--- config.mk ---
export PLATFORM = asap7
export DESIGN_NAME = input_preprocess_flat
export DESIGN_NICKNAME = d
export VERILOG_FILES = /design/src/rtl/input_preprocess_if.sv /design/src/rtl/input_preprocess.sv /design/src/flat_wrapper.sv
export SDC_FILE = /design/constraint.sdc
export NUM_CORES = 1
export LEC_CHECK = 0
export ABC_AREA = 1
export BUFFER_PORTS_ARGS = -buffer_cell BUFx4_ASAP7_75t_R
export CORE_ASPECT_RATIO = 1.1
export CORE_MARGIN = 1
export CORE_UTILIZATION = 60
export CORNER = BC
export DETAILED_ROUTE_END_ITERATION = 8
export PLACE_DENSITY = 0.79
export SLEW_MARGIN = 20
export SYNTH_ARGS = -nofsm -noshare
export SYNTH_HDL_FRONTEND = slang
export SYNTH_SLANG_ARGS = --single-unit
--- constraint.sdc ---
# times in ps, capacitances in fF
create_clock -name clk -period 243 [get_ports clk]
set_input_delay 12.15 -clock clk [delete_from_list [all_inputs] [get_ports clk]]
set_output_delay 12.15 -clock clk [all_outputs]
set_load 5 [all_outputs]
--- src/rtl/input_preprocess_if.sv ---
// Button and switch bundle for input_preprocess: raw inputs in, action pulses and game level out.
interface input_preprocess_if;
    logic        btnL;
    logic        btnR;
    logic [15:0] SW;
    logic        move_left;
    logic        move_right;
    logic        start_game;
    logic        reset_table;
    logic        done_and_next;
    logic        draw_and_next;
    logic        game_started;

    modport master (
        output btnL, btnR, SW,
        input  move_left, move_right, start_game, reset_table,
               done_and_next, draw_and_next, game_started
    );

    modport slave (
        input  btnL, btnR, SW,
        output move_left, move_right, start_game, reset_table,
               done_and_next, draw_and_next, game_started
    );
endinterface

--- src/rtl/input_preprocess.sv ---
// Synchronize, debounce and edge-detect buttons/switches into single-cycle game pulses.
// Optional move-button auto-repeat is enabled with macro BTN_AUTOREPEAT_EN.
module input_preprocess #(
    parameter int DEB_CYCLES    = 1_000_000,
    parameter int HOLD_CYCLES   = 50_000_000,
    parameter int REPEAT_CYCLES = 10_000_000
) (
    input  logic                clk,
    input  logic                rst,
    input  logic                interboard_rst,
    input_preprocess_if.slave   io
);
    localparam int N_IN  = 6;
    localparam int MAX_A = (DEB_CYCLES > HOLD_CYCLES) ? DEB_CYCLES : HOLD_CYCLES;
    localparam int MAX_C = (MAX_A > REPEAT_CYCLES) ? MAX_A : REPEAT_CYCLES;
    localparam int CNT_W = $clog2(MAX_C + 1);
    localparam logic [CNT_W-1:0] DEB_LAST = CNT_W'(DEB_CYCLES - 1);

    // Channel order: 0 btnL, 1 btnR, 2 SW[0], 3 SW[1], 4 SW[2], 5 SW[15]
    localparam int CH_L = 0, CH_R = 1, CH_RT = 2, CH_DN = 3, CH_DR = 4, CH_ST = 5;

    function automatic logic [CNT_W-1:0] sat_inc(input logic [CNT_W-1:0] v);
        return (v == {CNT_W{1'b1}}) ? v : v + 1'b1;
    endfunction

    logic [N_IN-1:0]  raw;
    logic [N_IN-1:0]  sync_p0, sync_p1;
    logic             vld_p0, vld_p1;
    logic [N_IN-1:0]  deb_p2, deb_p3;
    logic [N_IN-1:0]  armed;
    logic [CNT_W-1:0] deb_cnt [N_IN];
    logic [N_IN-1:0]  rise;
    logic [1:0]       rep_fire;

    logic move_left_r, move_right_r, start_game_r;
    logic reset_table_r, done_and_next_r, draw_and_next_r, game_started_r;

    assign raw = {io.SW[15], io.SW[2], io.SW[1], io.SW[0], io.btnR, io.btnL};

    // Stage p0/p1: two-flop synchronizer; vld marks when p1 holds a real sample
    always_ff @(posedge clk or negedge rst) begin
        if (!rst) begin
            sync_p0 <= '0;
            sync_p1 <= '0;
            vld_p0  <= 1'b0;
            vld_p1  <= 1'b0;
        end else if (interboard_rst) begin
            sync_p0 <= '0;
            sync_p1 <= '0;
            vld_p0  <= 1'b0;
            vld_p1  <= 1'b0;
        end else begin
            sync_p0 <= raw;
            sync_p1 <= sync_p0;
            vld_p0  <= 1'b1;
            vld_p1  <= vld_p0;
        end
    end

    // Stage p2/p3: debounce, delayed copy for edge detect, arming after a confirmed low
    always_ff @(posedge clk or negedge rst) begin
        if (!rst) begin
            deb_p2 <= '0;
            deb_p3 <= '0;
            armed  <= '0;
            for (int i = 0; i < N_IN; i++) deb_cnt[i] <= '0;
        end else if (interboard_rst) begin
            deb_p2 <= '0;
            deb_p3 <= '0;
            armed  <= '0;
            for (int i = 0; i < N_IN; i++) deb_cnt[i] <= '0;
        end else begin
            deb_p3 <= deb_p2;
            armed  <= armed | ({N_IN{vld_p1}} & ~sync_p1 & ~deb_p2);
            for (int i = 0; i < N_IN; i++) begin
                if (sync_p1[i] == deb_p2[i]) begin
                    deb_cnt[i] <= '0;
                end else if (deb_cnt[i] >= DEB_LAST) begin
                    deb_p2[i]  <= sync_p1[i];
                    deb_cnt[i] <= '0;
                end else begin
                    deb_cnt[i] <= sat_inc(deb_cnt[i]);
                end
            end
        end
    end

    assign rise = armed & deb_p2 & ~deb_p3;

`ifdef BTN_AUTOREPEAT_EN
    localparam logic [CNT_W-1:0] HOLD_LAST = CNT_W'(HOLD_CYCLES - 1);
    localparam logic [CNT_W-1:0] REP_LAST  = CNT_W'(REPEAT_CYCLES - 1);

    logic [CNT_W-1:0] rep_cnt [2];
    logic [1:0]       rep_phase;
    logic [1:0]       rep_held;

    always_comb begin
        rep_held = '0;
        rep_fire = '0;
        for (int i = 0; i < 2; i++) begin
            rep_held[i] = armed[i] & deb_p2[i] & deb_p3[i];
            rep_fire[i] = rep_held[i] &
                          (rep_phase[i] ? (rep_cnt[i] == REP_LAST) : (rep_cnt[i] == HOLD_LAST));
        end
    end

    // Repeat counters: first interval is the hold delay, later ones the repeat period
    always_ff @(posedge clk or negedge rst) begin
        if (!rst) begin
            rep_phase <= '0;
            for (int i = 0; i < 2; i++) rep_cnt[i] <= '0;
        end else if (interboard_rst) begin
            rep_phase <= '0;
            for (int i = 0; i < 2; i++) rep_cnt[i] <= '0;
        end else begin
            for (int i = 0; i < 2; i++) begin
                if (!rep_held[i]) begin
                    rep_cnt[i]   <= '0;
                    rep_phase[i] <= 1'b0;
                end else if (rep_fire[i]) begin
                    rep_cnt[i]   <= '0;
                    rep_phase[i] <= 1'b1;
                end else begin
                    rep_cnt[i] <= sat_inc(rep_cnt[i]);
                end
            end
        end
    end
`else
    assign rep_fire = 2'b00;
`endif

    // Stage p4: registered pulses with gating and action priority
    always_ff @(posedge clk or negedge rst) begin
        if (!rst) begin
            move_left_r     <= 1'b0;
            move_right_r    <= 1'b0;
            start_game_r    <= 1'b0;
            reset_table_r   <= 1'b0;
            done_and_next_r <= 1'b0;
            draw_and_next_r <= 1'b0;
            game_started_r  <= 1'b0;
        end else if (interboard_rst) begin
            move_left_r     <= 1'b0;
            move_right_r    <= 1'b0;
            start_game_r    <= 1'b0;
            reset_table_r   <= 1'b0;
            done_and_next_r <= 1'b0;
            draw_and_next_r <= 1'b0;
            game_started_r  <= 1'b0;
        end else begin
            move_left_r     <= (rise[CH_L] | rep_fire[0]) & game_started_r;
            move_right_r    <= (rise[CH_R] | rep_fire[1]) & game_started_r;
            start_game_r    <= rise[CH_ST];
            reset_table_r   <= rise[CH_RT] & game_started_r;
            done_and_next_r <= rise[CH_DN] & ~rise[CH_RT] & game_started_r;
            draw_and_next_r <= rise[CH_DR] & ~rise[CH_RT] & ~rise[CH_DN] & game_started_r;
            game_started_r  <= game_started_r | rise[CH_ST];
        end
    end

    assign io.move_left     = move_left_r;
    assign io.move_right    = move_right_r;
    assign io.start_game    = start_game_r;
    assign io.reset_table   = reset_table_r;
    assign io.done_and_next = done_and_next_r;
    assign io.draw_and_next = draw_and_next_r;
    assign io.game_started  = game_started_r;
endmodule

--- src/flat_wrapper.sv ---
// flat-port wrapper written by rule: the top's interface ports become plain ports
module input_preprocess_flat 
#(
    parameter int DEB_CYCLES    = 1_000_000,
    parameter int HOLD_CYCLES   = 50_000_000,
    parameter int REPEAT_CYCLES = 10_000_000
)
  (clk, rst, interboard_rst, io_btnL, io_btnR, io_SW, io_move_left, io_move_right, io_start_game, io_reset_table, io_done_and_next, io_draw_and_next, io_game_started);
  input_preprocess_if io_i ();
  input  logic clk;
  input  logic rst;
  input  logic interboard_rst;
  input wire logic [$bits(io_i.btnL)-1:0] io_btnL;
  input wire logic [$bits(io_i.btnR)-1:0] io_btnR;
  input wire logic [$bits(io_i.SW)-1:0] io_SW;
  output wire logic [$bits(io_i.move_left)-1:0] io_move_left;
  output wire logic [$bits(io_i.move_right)-1:0] io_move_right;
  output wire logic [$bits(io_i.start_game)-1:0] io_start_game;
  output wire logic [$bits(io_i.reset_table)-1:0] io_reset_table;
  output wire logic [$bits(io_i.done_and_next)-1:0] io_done_and_next;
  output wire logic [$bits(io_i.draw_and_next)-1:0] io_draw_and_next;
  output wire logic [$bits(io_i.game_started)-1:0] io_game_started;
  assign io_i.btnL = io_btnL;
  assign io_i.btnR = io_btnR;
  assign io_i.SW = io_SW;
  assign io_move_left = io_i.move_left;
  assign io_move_right = io_i.move_right;
  assign io_start_game = io_i.start_game;
  assign io_reset_table = io_i.reset_table;
  assign io_done_and_next = io_i.done_and_next;
  assign io_draw_and_next = io_i.draw_and_next;
  assign io_game_started = io_i.game_started;
  input_preprocess #(.DEB_CYCLES(DEB_CYCLES), .HOLD_CYCLES(HOLD_CYCLES), .REPEAT_CYCLES(REPEAT_CYCLES)) u_core (.clk(clk), .rst(rst), .interboard_rst(interboard_rst), .io(io_i));
endmodule
== Word-level counts from Yosys, hierarchy flattened ==
Cells that the tools add are included.
Word-level totals
  input bits: 21
  bits in registers: 195
  output and inout bits: 7
  logic and storage cells: 137
Cells by class
  magnitude comparators: 6
  bitwise operators: 19
  equal/unequal tests: 24
  muxes and demuxes: 45
  $add $sub $neg: 6
  reductions and logical operators: 12
Operator list (number)
  two-way mux 26 bit: 18
  adder 26 x 1 -> 26 bit (second input constant): 6
  equality test 26 bit (second input constant): 6
  greater-or-equal comparator 26 x 20 -> 1 bit (second input constant): 6
  two-way mux 156 bit: 1
  two-way mux 6 bit: 5
  bitwise AND 6 bit: 4
  != test 4 x 2 -> 1 bit (second input constant): 6
  two-way mux 1 bit: 21
  NOT 6 bit: 3
  != test 2 bit (second input constant): 6
  AND reduction 2 bit: 6
  nonzero test 2 bit: 6
  bitwise AND 1 bit: 8
  equality test 1 bit: 6
  bitwise OR 6 bit: 1
  NOT 1 bit: 2
  bitwise OR 1 bit: 1

== Longest topological paths before layout ==
Gate-level depths: netlist (run 1).
  depth in word-level cells: 7
  mapped depth: 9
  mapped depth without buffers: 9

== Least setup slack after synthesis (run 1) ==
OpenSTA, ideal clock, no wires.
  path type: register -> register
  from: reg u_core.deb_cnt[26] (netlist name)
  to: reg u_core.deb_cnt[45] (netlist name)
  period minus slack after synthesis: 194.6 ps
  buffers on the path: 1
  arrival: 179.4 ps
  setup time: 15.1 ps
  cell stages (with the launch flop): 9
  setup slack: 48.4 ps
  required time: 227.9 ps
  cell sequence: DFFASRHQNx1 NOR2x2 NAND2x2 OA21x2 NOR2x2 NOR2x2 NAND2x2 BUFx12f AOI21x1
On the way
  longest elaborated chain between the ends: 5
  elaborated cells between the ends (all ways): 8
  classes of those cells: add/sub: 1; order compare: 1; eq/ne: 2; mux: 4
Ends and longest elaborated chain
  from (decl): line input_preprocess.sv:31  | logic [CNT_W-1:0] deb_cnt [N_IN];
  from (signal, indexed assignment): line input_preprocess.sv:82  | deb_cnt[i] <= sat_inc(deb_cnt[i]);
  adder 26 x 1 -> 26 bit: line input_preprocess.sv:23  | return (v == {CNT_W{1'b1}}) ? v : v + 1'b1;
  two-way mux 26 bit: line input_preprocess.sv:23
  two-way mux 26 bit: line input_preprocess.sv:78  | end else if (deb_cnt[i] >= DEB_LAST) begin
  two-way mux 26 bit: line input_preprocess.sv:76  | if (sync_p1[i] == deb_p2[i]) begin
  two-way mux 156 bit: line input_preprocess.sv:67  | end else if (interboard_rst) begin
Parallel ways exist; a longest one is shown, timed or not. The select of a mux whose other input is x is not followed.
A chain may end at the register's enable or synchronous reset.

== Final worst setup path (run 1) ==
  from: reg u_core.deb_cnt[39] (netlist name)
  to: reg u_core.deb_cnt[38] (netlist name)
On the way
  longest elaborated chain between the ends: 4
  elaborated cells between the ends (all ways): 6
  classes of those cells: order compare: 1; eq/ne: 2; mux: 3
Ends and longest elaborated chain (line)
  greater-or-equal comparator 26 x 20 -> 1 bit: input_preprocess.sv:78
  two-way mux 26 bit: input_preprocess.sv:78
  two-way mux 26 bit: input_preprocess.sv:76
  two-way mux 156 bit: input_preprocess.sv:67
Parallel ways exist; a longest one is shown, timed or not.

==> impl_results.md, run 1 <==
- Worst EP arrival: 263 ps
- CTS Buf Count: 17
- Yosys top cell by area: DFFASRHQNx1
- Yosys warnings: 1
- Fraction of registers with async set/reset: 100%
- Fraction of layout cells with a size suffix above 1: 19.2%
- Slowest CP cell: DFFASRHQNx1
- R2R setup slack: around 33 ps
- Fin crit share: ~87%
- Final non-filler cell total: 1225
- Num rows: 57
- Sink Count: 159
- Final TNS setup: 0 ps
- Final setup fails: 0
- Initial Util: 61.1%
- M2 WL: between 600 and 700 µm
- Family with the most delay on the worst path: simple AND/OR/NAND/NOR gates
- Post-route DRC: 0
- WL M4: 93 µm
- Layout fillers: between 1000 and 1500
- Max_cap viols: 0
- Synth top area cells: DFFASRHQNx1 45%, NOR2x1 13%, NAND2x1 5.5%
- CP cell instances: NAND2x1 -> NOR2x1 -> INVx1 -> NAND2x1 -> AOI21x1 -> NOR2x2 -> NAND2x2 -> NOR2x1
- RSZ-0062 raised after global routing: false
- Fin nets: between 1000 and 1500
- Antenna viol nets, final: 0
- M3 Wirelength: 964 µm
- First DRT Iteration DRCs: 180
- Share of the synthesized area in the top cell type: 45.5%
- Pwr dens: 10300 mW/mm²
- First-pass GRT wire length: 3.16 mm
- Register area share after synthesis: a little under half
- Vias in the first global route: 7375
- I/O pins: 28
- Most used DFF post-synth: DFFASRHQNx1
- Area grow syn2layout: 13.2%
- Max Slew Vio Count: 0
- Critical-path maximum fanout: 18
- Clock slew at the register clock pins of the worst setup and hold paths: roughly 12 ps
- Die Ht: 17.6 µm
- Synth Instances: 891
- PortBufs: 15
- Max frequency: between 4000 and 5000 MHz
- CTS tree: built
- Worst IR Drop VDD: 4.77 mV
- CP Launch Type: flip-flop
- Pwr Total: 1.54 mW
- Post-DP HPWL: 1.27 mm
- GPL Wtd Cong: ~0.54
- Worst skew pair latency: ~62 ps
- Die area: 284 µm²
- Critical path class: reg -> reg
- Register area: about 60 µm²
- Wirelength per Cell: approximately 1.4 µm
- CP endpoint kind: flip-flop
- CP Buf/Inv Count: 1
- Post-CTS setup buffers: 0
- Largest net degree at the start of global routing: 71
- Global-route usage over all layers: 8.32%
- Relative slew slack: about two thirds
- WL final: 1.77 mm
- Minimum clock period: 210 ps
- Mapped cell area: between 100 and 150 µm²
- Worst Hold Slack: 3.64 ps
- Final core occ: 69.1%
- Final setup skew: ~4.1 ps
- Leakage: 66.0 nW
- Number of synthesized register bits: 159
- Core ar.: 217 µm²
- Fin. Hold Viols: 0
- Status: finished, final reports clean
- Die width: 16.2 µm
- Synth unique cells: 30
- Multi-input logic area: approximately 66 µm²
- Ant diodes: 0
- CTS root buf: BUFx4
- First-pass DRT Iterations: 3
- Critical path's largest stage delay: 55 ps
- Number of H-tree levels: 4
- Grt ovf: 0
- HP Class: in -> reg
- Vias post-DR: ~7500
- Worst Tran Pin Value: 108 ps
- Dpl cells: between 1000 and 1500
- Mean Syn Cell Area: roughly 0.15 µm²
- CTS Buffer Depth: 2
- Crit path required time: slightly below 300 ps
- Vias/cell: approximately 6
## timing repair
action / in CTS / in global routing
resized for setup: 0 / 0
endpoints found under the hold margin: 182 / 1
hold buffers: 24 / 1
## cell families after synthesis
kind of cell / after synthesis / share of synthesized area, %
simple gates: 448 / 34.0
flops: 159 / 45.5
buf+inv: 126 / 5.00
compound gates: 97 / 8.24
xor+xnor: 60 / 7.26
other cells: 1 / 0.0330
## where the power goes
part / leakage (nW) / internal [mW] / switching, mW
clock: 4.53 / 0.508 / 0.377
combinational: 45.5 / 0.0249 / 0.0694
sequential: 16.0 / 0.558 / 0.00528
## tightest hold or removal path, stage by stage
cell,delay [ps]
BUFx2,10
BUFx4,17
BUFx2,13
AND2x2,12
BUFx2,12
## cells in the final DEF, fill, tap and decap left out
cell,synthesis,final
DFFASRHQNx1,159,159
OR2x2,5,5
NOR3x1,29,29
BUFx8,0,2
INVx1,110,110
AOI21x1,33,33
OAI21x1,40,40
NAND3x1,20,20
BUFx10,0,16
XOR2x2,43,43
BUFx12,0,2
BUFx6f,6,2
NOR2x1,201,201
BUFx2,4,27
OA21x2,13,13
NAND2x1,83,83
AND3x1,34,34
TIEHIx1,1,159
BUFx3,3,3
INVx5,0,1
AOI211x1,1,1
NOR2x2,9,9
BUFx4,0,16
AO21x1,9,9
INVx4,0,3
INVx2,2,2
AND5x1,1,1
NAND2x2,7,7
OA211x2,1,1
OR5x1,1,1
OR4x1,9,9
AND2x2,35,35
XNOR2x2,17,17
AND4x1,9,9
NAND3x2,5,5
INVx3,0,4
## synth_stat cells, types with 6 or more instances
cell type	n
AND2x2	35
AND3x1	34
AND4x1	9
AO21x1	9
AOI21x1	33
BUFx6f	6
DFFASRHQNx1	159
INVx1	110
NAND2x1	83
NAND2x2	7
NAND3x1	20
NOR2x1	201
NOR2x2	9
NOR3x1	29
OA21x2	13
OAI21x1	40
OR4x1	9
XNOR2x2	17
XOR2x2	43
## per-layer routing
layer / track usage (%) / vias up / part of all wire, %
M2: 18.4 / 4252 / 39
M4: 1.75 / 26 / 5.3
M1: - / 3038 / -
M6: 0 / 0 / 0
M3: 18.2 / 199 / 54
M7: 0 / - / 0
M5: 2.18 / 0 / 1.6
## flip-flops by register name, summed over array words and instances, names as in the netlist
| name | flops |
|---|---|
| u_core.deb_cnt | 120 |
| u_core.armed | 6 |
| u_core.deb_p2 | 6 |
| u_core.deb_p3 | 6 |
| u_core.sync_p0 | 6 |
| u_core.sync_p1 | 6 |
| u_core.io.done_and_next | 1 |
| u_core.io.draw_and_next | 1 |
| u_core.io.game_started | 1 |
| u_core.io.move_left | 1 |
| u_core.io.move_right | 1 |
| u_core.io.reset_table | 1 |
| u_core.io.start_game | 1 |
| u_core.vld_p0 | 1 |
| u_core.vld_p1 | 1 |
## through the flow
step	setup WS (ps)	cell area, µm²
after global placement	40.0	143
after detailed placement	37.6	143
after global routing	23.6	150
after floorplan	48.4	139
after CTS	34.0	150
final	32.6	150
## path summary, 6_finish.rpt
| kind | cells past startpoint | end | startpoint |
|---|---|---|---|
| worst max-delay path | 8 | u_core.deb_cnt[38] | u_core.deb_cnt[39] |
| worst min-delay path | 5 | u_core.sync_p0[4] | io_SW[2] |
| worst max register to register | 8 | u_core.deb_cnt[38] | u_core.deb_cnt[39] |
| worst min register to register | 1 | u_core.sync_p1[5] | u_core.sync_p0[5] |
| max in group asynchronous | 6 | u_core.deb_cnt[96] | rst |
| min in group asynchronous | 5 | u_core.deb_cnt[37] | rst |
## final cells by class
class                      instances  share of cell area [%]
tie                              159                    4.64
multi-input combinational        605                    43.7
timing repair buffer              45                    2.61
clock inverter                     8                   0.438
clock buffer                      23                    2.89
sequential                       159                    40.2
tap                              114                    2.22
inverter                         112                    3.29
(Power assumes the default switching activity.)
==> run 2: changes to the inputs <==
BUFFER_PORTS_ARGS = -buffer_cell BUFx2_ASAP7_75t_R   (was -buffer_cell BUFx4_ASAP7_75t_R)
==> impl_results.md, run 2 (synthesized netlist as in run 1, its figures left out) <==
- CTS root buf: BUFx4
- M3 Resource Use GR: 17.8%
- Post-route cell area: about 150 µm²
- Cell area after placement: 143 µm²
- Reg power frac: between 30% and 40%
- Status: finished, final reports clean
- First-pass DRT Iterations: 4
- Crit path required time: 292 ps
- Grt ovf: 0
- Fin nets: 1129
- Fraction of layout cells with a size suffix above 1: roughly 20%
- Critical path's largest stage delay: 46 ps
- Post-route DRC: 0
- CTS Buf Count: 17
- Sink Count: 159
- Sw Share: 28.4%
- First DRT Iteration DRCs: 140
- # resized after CTS: 0
- R2R setup slack: 34 ps
- CP endpoint kind: flip-flop
- GR Layer Usage M2: 17.9%
- CTS Buffer Depth: 2
- Worst skew pair latency: 66 ps
- Area grow syn2layout: 13.6%
- HP Class: in -> async
- Fin crit share: 86.0%
- Final core occ: between 60% and 70%
- Largest net degree at the start of global routing: 38
- Worst r2r src: u_core.deb_cnt[104]
- Minimum clock period: 209 ps
- Core ar.: 217 µm²
- Vias/cell: approximately 6
- Post-DP HPWL: ~1.3 mm
- CTS tree: built
- Pwr dens: roughly 11000 mW/mm²
- Slowest CP cell: DFFASRHQNx1
- Max_cap viols: 0
- Ant diodes: 0
- Critical path class: reg -> reg
- Top reg by flops: u_core.deb_cnt
- Die area: 284 µm²
- Combinational share of power: 6.1%
- Antenna viol nets, final: 0
- Relative slew slack: 60.3%
- PortBufs: 15
- Initial Util: between 60% and 70%
- Critical-path maximum fanout: 8
- GRT busiest layer: M2
- Leakage: 66.4 nW
- Most common cell after layout, fill and taps aside: NOR2x1
- Max Slew Vio Count: 0
- First-pass GRT wire length: between 3 and 4 mm
- CP Launch Type: flip-flop
- Die Ht: 17.6 µm
- Wirelength per Cell: 1.44 µm
- WL final: approximately 1.8 mm
- Final setup skew: 5.49 ps
- Largest register FFs: 120
- Worst IR Drop VDD: 4.74 mV
- Most frequent cells in the layout: 201 x NOR2x1, 159 x DFFASRHQNx1, 159 x TIEHIx1
- Fin. Hold Viols: 0
- Sw power: 0.451 mW
- Clk pwr share: 58.5%
- CP cell instances: NOR2x1 -> NAND2x2 -> OAI21x1 -> AOI21x1 -> OAI21x1 -> BUFx6f -> NOR2x1
- RSZ-0062 raised after global routing: false
- Grt M4 use: 2.14%
- Int Power: roughly 1.1 mW
- I/O pins: 28
- GPL Wtd Cong: 0.554
- Worst Tran Pin Value: 127 ps
- Worst EP arrival: 258 ps
- Clock slew at the register clock pins of the worst setup and hold paths: ~13 ps
- Vias in the first global route: roughly 7300
- Max frequency: 4790 MHz
- Global-route usage over all layers: 8.11%
- Num rows: 57
- Number of H-tree levels: 4
- Final TNS setup: 0 ps
- Worst R2R End: u_core.deb_cnt[120]
- Worst r2r path cells: 7
- Die width: about 16 µm
- Worst Hold Slack: 4.74 ps
- Final setup fails: 0
- Vias post-DR: 7557
-- run 2: layer usage --
metal | wire length (µm) | share of wire, %
M5 | 22 | 1.2
M2 | 678 | 38
M6 | 0 | 0
M7 | 0 | 0
M3 | 966 | 54
M4 | 114 | 6.4
-- run 2: final cells by class --
type	count	area (µm²)
Tie cell	159	6.95
Sequential cell	159	60.3
Tap cell	114	3.32
Inverter	112	4.93
Timing Repair Buffer	54	4.26
Clock inverter	7	0.583
Clock buffer	23	4.65
Multi-Input combinational cell	605	65.6
Fill cell	1145	66.4
-- run 2: how the worst max path moves through the flow --
stage / cells after the start / endpoint / start / slack, ps
2_1_floorplan: 8 / u_core.deb_cnt[45] / u_core.deb_cnt[26] / 48
3_3_place_gp: 7 / u_core.deb_cnt[114] / u_core.deb_cnt[104] / 38
3_5_place_dp: 7 / u_core.deb_cnt[115] / u_core.deb_cnt[104] / 36
4_1_cts: 7 / u_core.deb_cnt[119] / u_core.deb_cnt[104] / 34
5_1_grt: 8 / u_core.deb_cnt[115] / u_core.deb_cnt[119] / 25
6_report: 7 / u_core.deb_cnt[120] / u_core.deb_cnt[104] / 34
-- run 2: what timing repair did --
| action | in CTS | in global routing |
|---|---|---|
| endpoints found under the hold margin | 65 | 0 |
| setup buffers | 0 | 0 |
| hold buffers | 30 | 0 |
-- run 2: power by group through the flow --
stage	registers, mW	logic [mW]	clock network [mW]
after floorplan	0.575	0.0594	0
after global placement	0.576	0.0855	0
after detailed placement	0.576	0.0859	0
after CTS	0.563	0.0964	0.940
after global routing	0.563	0.103	0.970
final	0.563	0.0967	0.928
-- run 2: per-stage QoR --
stage          power, mW  setup WS, ps  std cells
6_report            1.59          34.1       1233
5_1_grt             1.64          24.9       1233
2_1_floorplan      0.635          48.4       1049
4_1_cts             1.60          34.4       1233
3_5_place_dp       0.662          36.4       1173
3_3_place_gp       0.661          37.7       1173
-- run 2: worst max-delay path, delay by kind of cell (launching register included) --
kind / cells / cell delay [ps]
compound gates: 3 / 57
buf+inv: 1 / 27
flops: 1 / 46
simple gates: 3 / 59
==> run 3: changes to the inputs <==
MAX_ROUTING_LAYER = M5   (was not set)
SLEW_MARGIN = 25   (was 20)
==> impl_results.md, run 3 (synthesized netlist as in run 1, its figures left out) <==
- Worst skew pair latency: 63 ps
- Status: finished, final reports clean
- CP endpoint kind: flip-flop
- Worst r2r path cells: 7
- Most common cell after layout, fill and taps aside: NOR2x1
- Dpl cells: 1173
- Top reg by flops: u_core.deb_cnt
- CTS root buf: BUFx4
- Wirelength per Cell: 1.46 µm
- Die Ht: 17.6 µm
- Area grow syn2layout: 13.6%
- Worst Tran Pin Value: ~130 ps
- HP Class: in -> async
- Initial Util: 61.1%
- Crit path required time: 289 ps
- Max_cap viols: 0
- Final setup skew: 4.26 ps
- Final core occ: a little over two thirds
- Final non-filler cell total: 1235
- Most frequent cells in the layout: 201 x NOR2x1, 159 x DFFASRHQNx1, 159 x TIEHIx1
- Vias in the first global route: approximately 7400
- Max Slew Vio Count: 0
- CTS tree: built
- Top layer reached by signal wires: M5
- GPL Wtd Cong: 0.597
- Post-route DRC: 0
- WL final: 1.81 mm
- Largest register FFs: 120
- CTS Buffer Depth: 2
- Core ar.: approximately 220 µm²
- Relative slew slack: about 59%
- Number of H-tree levels: 4
- Fin nets: between 1000 and 1500
- Post-DP HPWL: 1.30 mm
- M3 Wirelength: 988 µm
- Num rows: 57
- Final setup fails: 0
- Pwr dens: 10500 mW/mm²
- Antenna viol nets, final: 0
- Max frequency: 4780 MHz
- Fin crit share: 86.1%
- # resized after CTS: 0
- Sink Count: 159
- Critical path class: reg -> reg
- First DRT Iteration DRCs: ~130
- Die width: roughly 16 µm
- First-pass DRT Iterations: 4
- Worst EP arrival: 255 ps
- Critical-path maximum fanout: 8
- M2 WL: 692 µm
- Global-route usage over all layers: 10.9%
- Die area: 284 µm²
- Worst IR Drop VDD: around 4.5 mV
- Minimum clock period: 209 ps
- Vias post-DR: 7538
- Clock slew at the register clock pins of the worst setup and hold paths: roughly 12 ps
- WL M4: 100 µm
- RSZ-0062 raised after global routing: false
- First-pass GRT wire length: 3.17 mm
- I/O pins: 28
- PortBufs: 15
- CTS Buf Count: 17
- Leakage: roughly 66 nW
- Ant diodes: 0
- Fin. Hold Viols: 0
- Pwr Total: between 1.5 and 2 mW
- Vias/cell: a little over 6
- CP Launch Type: flip-flop
- Final TNS setup: 0 ps
- Largest net degree at the start of global routing: 38
- Fraction of layout cells with a size suffix above 1: 19.9%
- Grt ovf: 0
==> run 3: final timing paths <==
| kind | startpoint | to | slack [ps] |
|---|---|---|---|
| worst max-delay path | u_core.deb_cnt[104] | u_core.deb_cnt[121] | 34 |
| worst min-delay path | rst | u_core.deb_cnt[26] | 6 |
| worst max register to register | u_core.deb_cnt[104] | u_core.deb_cnt[121] | 34 |
| worst min register to register | u_core.sync_p0[5] | u_core.sync_p1[5] | 31 |
| max in group asynchronous | rst | u_core.deb_cnt[90] | 181 |
| min in group clk | interboard_rst | u_core.deb_p3[3] | 9 |
==> run 3: metal layers <==
metal,GRT usage [%],vias to the layer above
M7,-,-
M5,2.24,0
M1,-,3056
M6,-,0
M3,18.7,222
M4,1.61,23
M2,18.1,4237
==> run 3: cell type report <==
cell class	instances	area [µm²]
tie	159	6.95
clock buffer	25	4.69
multi-input combinational	605	65.6
sequential	159	60.3
clock inverter	7	0.569
tap	114	3.32
fill	1142	66.3
inverter	112	4.93
timing repair buffer	54	4.26
==> run 3: worst max-delay path: stages (launching register included) <==
cell         delay [ps]
DFFASRHQNx1          47
NOR2x1               24
NAND2x2              26
OAI21x1              14
AOI21x1              13
OAI21x1              29
BUFx6f               27
AOI21x1              10
==> run 3: repair_timing <==
item / 4_1_cts / 5_1_grt
endpoints found under the hold margin: 65 / 0
setup buffers: 0 / 0
hold buffers: 30 / 0
==> run 3: report_power, final <==
| part | leakage, nW | internal (mW) | total, mW | switching [mW] |
|---|---|---|---|---|
| Sequential | 16.0 | 0.558 | 0.563 | 0.00531 |
| Clock | 4.81 | 0.547 | 0.928 | 0.380 |
| Combinational | 45.6 | 0.0262 | 0.0969 | 0.0706 |
| Total | 66.4 | 1.13 | 1.59 | 0.456 |
==> run 3: metrics by stage <==
stage          setup WS [ps]  hold WS (ps)  instance area (µm²)
3_5_place_dp            36.4          26.4                  143
3_3_place_gp            37.9          26.3                  143
6_report                33.8          5.62                  151
2_1_floorplan           48.4         -4.75                  139
5_1_grt                 25.7          7.37                  151
4_1_cts                 33.6          5.77                  151
